### src/rtl/axi4lite_manager_pkg.sv
// axi4lite_manager_pkg: response codes and FSM state encoding shared by the AXI4-Lite manager files
package axi4lite_manager_pkg;
    localparam logic [1:0] RESP_OKAY   = 2'b00;
    localparam logic [1:0] RESP_SLVERR = 2'b10;
    typedef enum logic [2:0] {S_IDLE, S_WRITE, S_WRESP, S_READ, S_RDATA, S_RSP} state_t;
endpackage

### src/rtl/axi4lite_manager_watchdog.sv
// axi4lite_manager_watchdog: transaction watchdog; expired fires in the TIMEOUT-th enabled cycle after clr
// so the abort registered on that edge leaves exactly TIMEOUT cycles of valid/ready activity.
module axi4lite_manager_watchdog #(
    parameter int TIMEOUT = 1024
) (
    input  logic aclk,
    input  logic aresetn,
    input  logic clr,
    input  logic en,
    output logic expired
);
    localparam int CW = (TIMEOUT < 2) ? 1 : $clog2(TIMEOUT);
    logic [CW-1:0] cnt;
    always_ff @(posedge aclk or negedge aresetn) begin
        if (!aresetn) cnt <= '0;
        else cnt <= clr ? '0 : en ? cnt + 1'b1 : cnt;
    end
    assign expired = (TIMEOUT != 0) && en && (cnt == CW'(TIMEOUT - 1));
endmodule

### src/rtl/axi4lite_manager.sv
// axi4lite_manager: single-outstanding AXI4-Lite manager bridging a valid/ready command port to AXI reads/writes
// with a watchdog that abandons transactions to unresponsive subordinates.
module axi4lite_manager
    import axi4lite_manager_pkg::*;
#(
    parameter int ADDR_W  = 32,
    parameter int TIMEOUT = 1024
) (
    input  logic              aclk,
    input  logic              aresetn,
    input  logic              cmd_valid,
    output logic              cmd_ready,
    input  logic              cmd_write,
    input  logic [ADDR_W-1:0] cmd_addr,
    input  logic [31:0]       cmd_wdata,
    input  logic [3:0]        cmd_wstrb,
    output logic              rsp_valid,
    input  logic              rsp_ready,
    output logic [31:0]       rsp_rdata,
    output logic [1:0]        rsp_resp,
    output logic              rsp_timeout,
    output logic [ADDR_W-1:0] m_axi_lite_awaddr,
    output logic [2:0]        m_axi_lite_awprot,
    output logic              m_axi_lite_awvalid,
    input  logic              m_axi_lite_awready,
    output logic [31:0]       m_axi_lite_wdata,
    output logic [3:0]        m_axi_lite_wstrb,
    output logic              m_axi_lite_wvalid,
    input  logic              m_axi_lite_wready,
    input  logic [1:0]        m_axi_lite_bresp,
    input  logic              m_axi_lite_bvalid,
    output logic              m_axi_lite_bready,
    output logic [ADDR_W-1:0] m_axi_lite_araddr,
    output logic [2:0]        m_axi_lite_arprot,
    output logic              m_axi_lite_arvalid,
    input  logic              m_axi_lite_arready,
    input  logic [31:0]       m_axi_lite_rdata,
    input  logic [1:0]        m_axi_lite_rresp,
    input  logic              m_axi_lite_rvalid,
    output logic              m_axi_lite_rready
);
    state_t state;
    logic busy, done, expired;
    assign m_axi_lite_awprot = 3'b000;
    assign m_axi_lite_arprot = 3'b000;
    assign busy = state inside {S_WRITE, S_WRESP, S_READ, S_RDATA};
    // done marks the handshake that completes the current state; it beats a same-cycle expiry
    always_comb begin
        done = (state == S_WRITE) ? (!m_axi_lite_awvalid || m_axi_lite_awready) && (!m_axi_lite_wvalid || m_axi_lite_wready) :
               (state == S_WRESP) ? m_axi_lite_bvalid :
               (state == S_READ)  ? m_axi_lite_arready :
               (state == S_RDATA) ? m_axi_lite_rvalid : 1'b0;
    end
    axi4lite_manager_watchdog #(.TIMEOUT(TIMEOUT)) u_watchdog (
        .aclk    (aclk),
        .aresetn (aresetn),
        .clr     (state == S_IDLE),
        .en      (busy),
        .expired (expired)
    );
    always_ff @(posedge aclk or negedge aresetn) begin
        if (!aresetn) begin
            state              <= S_IDLE;
            cmd_ready          <= 1'b0;
            rsp_valid          <= 1'b0;
            rsp_rdata          <= '0;
            rsp_resp           <= RESP_OKAY;
            rsp_timeout        <= 1'b0;
            m_axi_lite_awaddr  <= '0;
            m_axi_lite_awvalid <= 1'b0;
            m_axi_lite_wdata   <= '0;
            m_axi_lite_wstrb   <= '0;
            m_axi_lite_wvalid  <= 1'b0;
            m_axi_lite_bready  <= 1'b0;
            m_axi_lite_araddr  <= '0;
            m_axi_lite_arvalid <= 1'b0;
            m_axi_lite_rready  <= 1'b0;
        end else if (expired && !done) begin
            m_axi_lite_awvalid <= 1'b0;
            m_axi_lite_wvalid  <= 1'b0;
            m_axi_lite_bready  <= 1'b0;
            m_axi_lite_arvalid <= 1'b0;
            m_axi_lite_rready  <= 1'b0;
            rsp_valid          <= 1'b1;
            rsp_rdata          <= '0;
            rsp_resp           <= RESP_SLVERR;
            rsp_timeout        <= 1'b1;
            state              <= S_RSP;
        end else begin
            case (state)
                S_IDLE: begin
                    if (cmd_valid && cmd_ready) begin
                        cmd_ready         <= 1'b0;
                        m_axi_lite_bready <= 1'b0;
                        m_axi_lite_rready <= 1'b0;
                        if (cmd_write) begin
                            m_axi_lite_awaddr  <= cmd_addr;
                            m_axi_lite_wdata   <= cmd_wdata;
                            m_axi_lite_wstrb   <= cmd_wstrb;
                            m_axi_lite_awvalid <= 1'b1;
                            m_axi_lite_wvalid  <= 1'b1;
                            state              <= S_WRITE;
                        end else begin
                            m_axi_lite_araddr  <= cmd_addr;
                            m_axi_lite_arvalid <= 1'b1;
                            state              <= S_READ;
                        end
                    end else begin
                        cmd_ready         <= 1'b1;
                        m_axi_lite_bready <= 1'b1;
                        m_axi_lite_rready <= 1'b1;
                    end
                end
                S_WRITE: begin
                    if (m_axi_lite_awready) m_axi_lite_awvalid <= 1'b0;
                    if (m_axi_lite_wready) m_axi_lite_wvalid <= 1'b0;
                    if (done) begin
                        m_axi_lite_bready <= 1'b1;
                        state             <= S_WRESP;
                    end
                end
                S_WRESP: begin
                    if (m_axi_lite_bvalid) begin
                        m_axi_lite_bready <= 1'b0;
                        rsp_valid         <= 1'b1;
                        rsp_rdata         <= '0;
                        rsp_resp          <= m_axi_lite_bresp;
                        rsp_timeout       <= 1'b0;
                        state             <= S_RSP;
                    end
                end
                S_READ: begin
                    if (m_axi_lite_arready) begin
                        m_axi_lite_arvalid <= 1'b0;
                        m_axi_lite_rready  <= 1'b1;
                        state              <= S_RDATA;
                    end
                end
                S_RDATA: begin
                    if (m_axi_lite_rvalid) begin
                        m_axi_lite_rready <= 1'b0;
                        rsp_valid         <= 1'b1;
                        rsp_rdata         <= m_axi_lite_rdata;
                        rsp_resp          <= m_axi_lite_rresp;
                        rsp_timeout       <= 1'b0;
                        state             <= S_RSP;
                    end
                end
                S_RSP: begin
                    if (rsp_ready) begin
                        rsp_valid         <= 1'b0;
                        cmd_ready         <= 1'b1;
                        m_axi_lite_bready <= 1'b1;
                        m_axi_lite_rready <= 1'b1;
                        state             <= S_IDLE;
                    end
                end
                default: state <= S_IDLE;
            endcase
        end
    end
endmodule

### config.mk
export PLATFORM = ihp-sg13g2
export DESIGN_NAME = axi4lite_manager
export DESIGN_NICKNAME = d
export VERILOG_FILES = /design/src/rtl/axi4lite_manager_pkg.sv /design/src/rtl/axi4lite_manager_watchdog.sv /design/src/rtl/axi4lite_manager.sv
export SDC_FILE = /design/constraint.sdc
export NUM_CORES = 1
export LEC_CHECK = 0
export BUFFER_PORTS_ARGS = -buffer_cell sg13g2_buf_2
export CAP_MARGIN = 15
export CORE_ASPECT_RATIO = 0.75
export CORE_MARGIN = 20
export CORE_UTILIZATION = 45
export CTS_BUF_LIST = sg13g2_buf_8
export CTS_CLUSTER_SIZE = 8
export DETAILED_ROUTE_END_ITERATION = 6
export PLACE_DENSITY = 0.73
export RECOVER_POWER = 100
export SLEW_MARGIN = 25
export SYNTH_ARGS = -nofsm -noshare
export SYNTH_HDL_FRONTEND = slang
export SYNTH_HIERARCHICAL = 1
export SYNTH_SLANG_ARGS = --single-unit
### constraint.sdc
create_clock -name aclk -period 2.9 [get_ports aclk]
set_input_delay 0.435 -clock aclk [delete_from_list [all_inputs] [get_ports aclk]]
set_output_delay 0.435 -clock aclk [all_outputs]
set_load 0.03 [all_outputs]
Word-level counts from Yosys, hierarchy flattened
Index checks and enable logic that the tools add are counted.
- memory bits (writable): 0
- memories kept: 0
- memory bits (read-only): 0
- output and inout port bits: 148
- word-level logic and storage cells: 120
- bits in registers: 155
- input bits: 114
- bits in latches: 0
- eq/ne operators: 17
- multiplexer cells: 54
- multiply operators: 0
- shift-type cells: 0
- div/mod/pow operators: 0
- magnitude comparators: 0
- bitwise operators: 2
- add/sub/neg operators: 1
- reductions and logical operators: 30
- operator list (cell ; number):
    32-bit two-way mux ; 3
    32-bit case mux with 2 select lines ; 1
    4-bit AND reduction ; 8
    1-bit two-way mux ; 27
    3-bit two-way mux ; 7
    10-bit two-way mux ; 2
    3-bit by 2-bit inequality test with 1-bit output, second input constant ; 6
    3-bit case mux with 6 select lines ; 1
    3-bit inequality test, second input constant ; 4
    10-bit by 1-bit adder with 10-bit output, second input constant ; 1
    10-bit == test, second input constant ; 1
    1-bit case mux with 2 select lines ; 5
    5-bit nonzero test ; 2
    3-bit nonzero test ; 3
    2-bit two-way mux ; 4
    1-bit case mux with 4 select lines ; 2
    4-bit nonzero test ; 2
    3-bit by 2-bit == test with 1-bit output, second input constant ; 2
    3-bit == test, second input constant ; 2
    3-bit AND reduction ; 2
    6-bit AND reduction ; 1
    1-bit logical AND ; 4
    2-bit case mux with 2 select lines ; 1
    2-bit nonzero test ; 2
    other kinds (7) ; 11

Logic depth before layout (Yosys ltp)
- depth after elaboration: 9
- depth in mapped cells: 13
- depth with buffers taken out: 10

Modules after synthesis
The synthesis kept the hierarchy.
- modules (own cells, without submodules) (module ; instances ; cells each ; area an instance (sq um) ; seq. area each (sq um)):
    axi4lite_manager ; 1 ; 491 ; 11528.4 ; 7103.4
    axi4lite_manager_watchdog ; 1 ; 51 ; 927.2 ; 489.9

Least setup slack after synthesis
Ideal clock, no wire load.
- path type: flip-flop to flip-flop
- start point: register state[2]
- end point: register rsp_rdata[0]
- path slack: 1.050 ns
- setup time: 0.122 ns
- required time: 2.778 ns
- arrival time: 1.728 ns
- cell stages (with the launch flop): 14
- path buffers: 6
- period minus slack after synthesis: 1.850 ns
- path through: dfrbpq_1 buf_8 buf_1 xnor2_1 nand4_1 buf_4 nor3_2 and3_1 buf_1 nand4_1 o21ai_1 buf_8 buf_16 o21ai_1
- elaborated cells on any way between the ends: 18
- those cells by class: eq/ne: 6; mux: 6; reduce/logical: 6
- RTL lines (element ; line ; source):
    start: declaration ; axi4lite_manager.sv:42 ; state_t state;
    start signal: assignment ; axi4lite_manager.sv:63 ; state <= S_IDLE;
    start signal: assignment ; axi4lite_manager.sv:88 ; state <= S_RSP;
    start signal: assignment ; axi4lite_manager.sv:102 ; state <= S_WRITE;
    3-bit by 1-bit == test with 1-bit output, or another cell as far along ; axi4lite_manager.sv:46 ; assign busy = state inside {S_WRITE, S_WRESP, S_READ, S_RDATA};
    4-bit nonzero test (*) ; axi4lite_manager.sv:46 ;
    named net busy ; axi4lite_manager.sv:43 ; logic busy, done, expired;
    1-bit logical AND (*) ; axi4lite_manager_watchdog.sv:18 ; assign expired = (TIMEOUT != 0) && en && (cnt == CW'(TIMEOUT - 1));
    named net expired ; axi4lite_manager.sv:43 ;
    1-bit logical AND (*) ; axi4lite_manager.sv:78 ; end else if (expired && !done) begin
    3-bit by 2-bit inequality test with 1-bit output (no source line) / 3-bit nonzero test (equally long branches) ; - ;
    3-bit AND reduction (no source line) ; - ;
    end signal: assignment ; axi4lite_manager.sv:143 ; rsp_rdata <= m_axi_lite_rdata;
    end: declaration ; axi4lite_manager.sv:19 ; output logic [31:0] rsp_rdata,
Mark *: on every way through the listed nets, which the timed path passes. The rest lies on a longest branch.
A chain may end at the register's enable or synchronous reset.

Final worst setup path
- start point: register state[1]
- end point: register rsp_rdata[29]
Same word-level chain as after synthesis.

==> qor.json <==
{
  "run_status": {
    "outcome": "finished, violations left",
    "violations": "fanout limit"
  },
  "final_layout": {
    "areaGrowthSynthToFinish_pct": 23.0,
    "layout.cells.most_common": "buf_1",
    "final_nets": 990,
    "fill_cells": 1397,
    "post_route_cells_drive_above_1_share_pct": 18.8,
    "antennaDiodeCount": 0,
    "layout.cells.most_common_list": "204 x buf_1, 155 x dfrbpq_1, 112 x buf_2, 106 x mux2_1, 52 x o21ai_1"
  },
  "route": {
    "drt-vias-per-instance": 5.85,
    "routedWlPerCell_um": 31.5,
    "drc": 0,
    "drt-initial-drc-count": 278,
    "detail_route.wirelength_mm": 27.7,
    "drtAntennaViolNets": 0,
    "detailroute.via_count": 5141,
    "dr.pass1.iters": 4
  },
  "critical_path": {
    "worst_path_largest_cell_delay_ps": 270,
    "setup.worst_path.start_class": "flop",
    "timing.critical_path.required_ps": 3070,
    "critPathSlowestCell": "nand4_1",
    "cp_max_fo": 8,
    "cp_top_family": "simple AND/OR/NAND/NOR gates",
    "path_cells": "nor2_2, xnor2_1, nand4_1, nor3_1, and3_1, nand4_1, o21ai_1, buf_1, buf_1, o21ai_1",
    "timing.setup.critical_path_class": "reg2reg",
    "data_arrival_time_of_the_worst_path_ps": 2720,
    "cp.buffers_inverters": 2,
    "critPathCaptureType": "flop"
  },
  "global_route": {
    "maximum_number_of_pins_on_one_net_before_global_route_repair": 17,
    "globalRoute.totalOverflow": 0,
    "grtUsageTotal_pct": 8.49,
    "grt_first_pass_wirelength_mm": 41.3,
    "grt_pass1_vias": 5519,
    "grt_antenna_before_repair": 0
  },
  "clocking": {
    "cts_made_buffers": 49,
    "clock_insertion_delay_at_the_later_pin_of_the_skew_report_ps": 300,
    "cts_max_path_buffers": 3,
    "ctsRootBufferMaster": "buf_8",
    "cts_repair_resize_count": 0,
    "clk_pin_slew_worst_paths_ps": 30,
    "cts_hold_buffers": 0,
    "cts-htree-levels": 5,
    "cts_setup_buffers": 0,
    "tritoncts_clock_tree": "built",
    "numClockSinks": 155
  },
  "placed_design": {
    "hpwl_mm": 22.4,
    "numPortBuffers": 255,
    "place.gp.congestion": 0.594
  },
  "power": {
    "power.leakage_nw": 825,
    "power_density_nw_per_um2": 587,
    "power.ir.vdd_worst_v": 0.00927
  },
  "floorplanning": {
    "core-area_um2": 26800,
    "design.portCount": 262,
    "floorplan.die_area_um2": 42700,
    "num_tap_cells": 0,
    "initial_utilization_pct": 46.5,
    "dieWidth_um": 232,
    "die-height_um": 184,
    "core.rowCount": 37
  },
  "timing": {
    "slew-limit-headroom_pct": 78.8,
    "hold_vio_cnt_final": 0,
    "fin_tns_setup_ps": 0,
    "minimum_clock_period_after_layout_ps": 2550,
    "timing.hold.ws_ps": 294,
    "setup_viol_count_final": 0,
    "pins_over_their_fanout_limit": 1,
    "max_slew.worst_pin.slew_ps": 531,
    "grt_setup_unrepaired": "false",
    "slew_viol_final": 0,
    "clock.fmax_ghz": 0.392,
    "finClkSkew_ps": 6.16,
    "min_period_over_period_pct": 87.9
  },
  "synth": {
    "yosysUniqueCellTypes": 32,
    "postSynthRegisterBits": 155,
    "postSynthAreaPerCell_um2": 23.0,
    "synthesis.instances": 542,
    "synth-seq-area-share_pct": 61.0,
    "syn_area_um2": 12500,
    "synth_warnings": 4
  },
  "hold_path": {
    "hold_wc_path_type": "in2reg"
  },
  "run": {
    "cap_violations": 0
  }
}
==> power breakdown <==
part / switching (W) / internal [W]
combinational: 0.00163 / 0.000937
clock: 0.000644 / 0.00124
sequential: 0.000341 / 0.00419
==> path summary, 6_finish.rpt <==
path                                       from  slack (ps)                  end  cells past startpoint
max                                    state[1]         350        rsp_rdata[29]                     10
min                        m_axi_lite_rdata[24]         290        rsp_rdata[24]                      3
max reg2reg                            state[1]         350        rsp_rdata[29]                     10
min reg2reg                       rsp_rdata[24]         300        rsp_rdata[24]                      2
max in group asynchronous               aresetn        1640        rsp_rdata[29]                      4
min in group asynchronous               aresetn         440  m_axi_lite_wdata[7]                      1
==> kinds of logic after synthesis <==
kind of cell / count (synthesis) / share of synthesized area (%)
compound gates: 78 / 6.06
flops: 155 / 61.0
mux: 106 / 15.4
simple gates: 115 / 8.39
xor+xnor: 5 / 0.583
other cells: 1 / 0.0583
buf+inv: 82 / 8.51
==> sequential cells by signal, indices dropped and copies added (netlist names) <==
register,cells
m_axi_lite_wdata,32
m_axi_lite_awaddr,32
state,3
rsp_rdata,32
m_axi_lite_arvalid,1
u_watchdog/cnt,10
m_axi_lite_araddr,32
m_axi_lite_rready,1
rsp_resp,2
m_axi_lite_bready,1
rsp_timeout,1
m_axi_lite_wvalid,1
m_axi_lite_wstrb,4
m_axi_lite_awvalid,1
cmd_ready,1
rsp_valid,1
==> worst min-delay path, stage by stage <==
cell and delay, ps:
buf_2 60, nand2_1 30, o21ai_1 40
==> layer usage <==
| metal | vias up | global-route usage [%] | wire length, µm |
|---|---|---|---|
| Metal1 | 2622 | - | - |
| Metal2 | 2413 | 20.4 | 14500 |
| Metal3 | 103 | 14.3 | 12700 |
| Metal4 | 3 | 0 | 435 |
| Metal5 | - | 0 | 16 |
==> per-stage QoR <==
step	total power [W]	cell area (µm²)	setup WS, ps	utilization [%]	std cells
2_1_floorplan	0.00638	12500	1050	-	547
3_3_place_gp	0.00729	14400	662	53.9	825
3_5_place_dp	0.00734	14400	532	53.9	825
4_1_cts	0.00925	15600	479	58.3	879
5_1_grt	0.00938	15300	172	57.2	879
6_report	0.00899	15300	350	57.2	879
==> cell usage after synthesis <==
library cell	n	area [µm²]
o21ai_1	52	472
tielo	1	7.26
a21o_1	3	38.1
xnor2_1	3	43.5
or3_1	3	38.1
nand2b_1	7	63.5
xor2_1	2	29.0
nand4_1	4	43.5
and2_1	6	54.4
or2_1	2	18.1
nor2b_1	8	72.6
nor3_2	4	65.3
nor2_2	2	21.8
a221oi_1	4	58.1
or3_2	1	14.5
nand3_1	7	63.5
mux2_1	106	1920
nor2_1	14	102
buf_2	2	18.1
and3_1	8	102
inv_1	44	240
buf_1	14	102
a21oi_1	11	99.8
nand3b_1	3	38.1
a22oi_1	8	86.8
buf_16	10	454
dfrbpq_1	155	7590
buf_8	8	189
nand2_1	43	312
nand2_2	1	10.9
nor2b_2	2	25.4
buf_4	4	58.1
==> cell type report <==
cell class | instances | area, µm² | area share [%]
tie | 6 | 43.5 | 0.284
clock inverter | 5 | 27.2 | 0.178
sequential | 155 | 7590 | 49.6
inverter | 44 | 240 | 1.56
multi-input combinational | 304 | 3760 | 24.6
timing repair buffer | 316 | 2500 | 16.3
clock buffer | 49 | 1160 | 7.54
No activity file was read; power rests on OpenSTA's default activity.
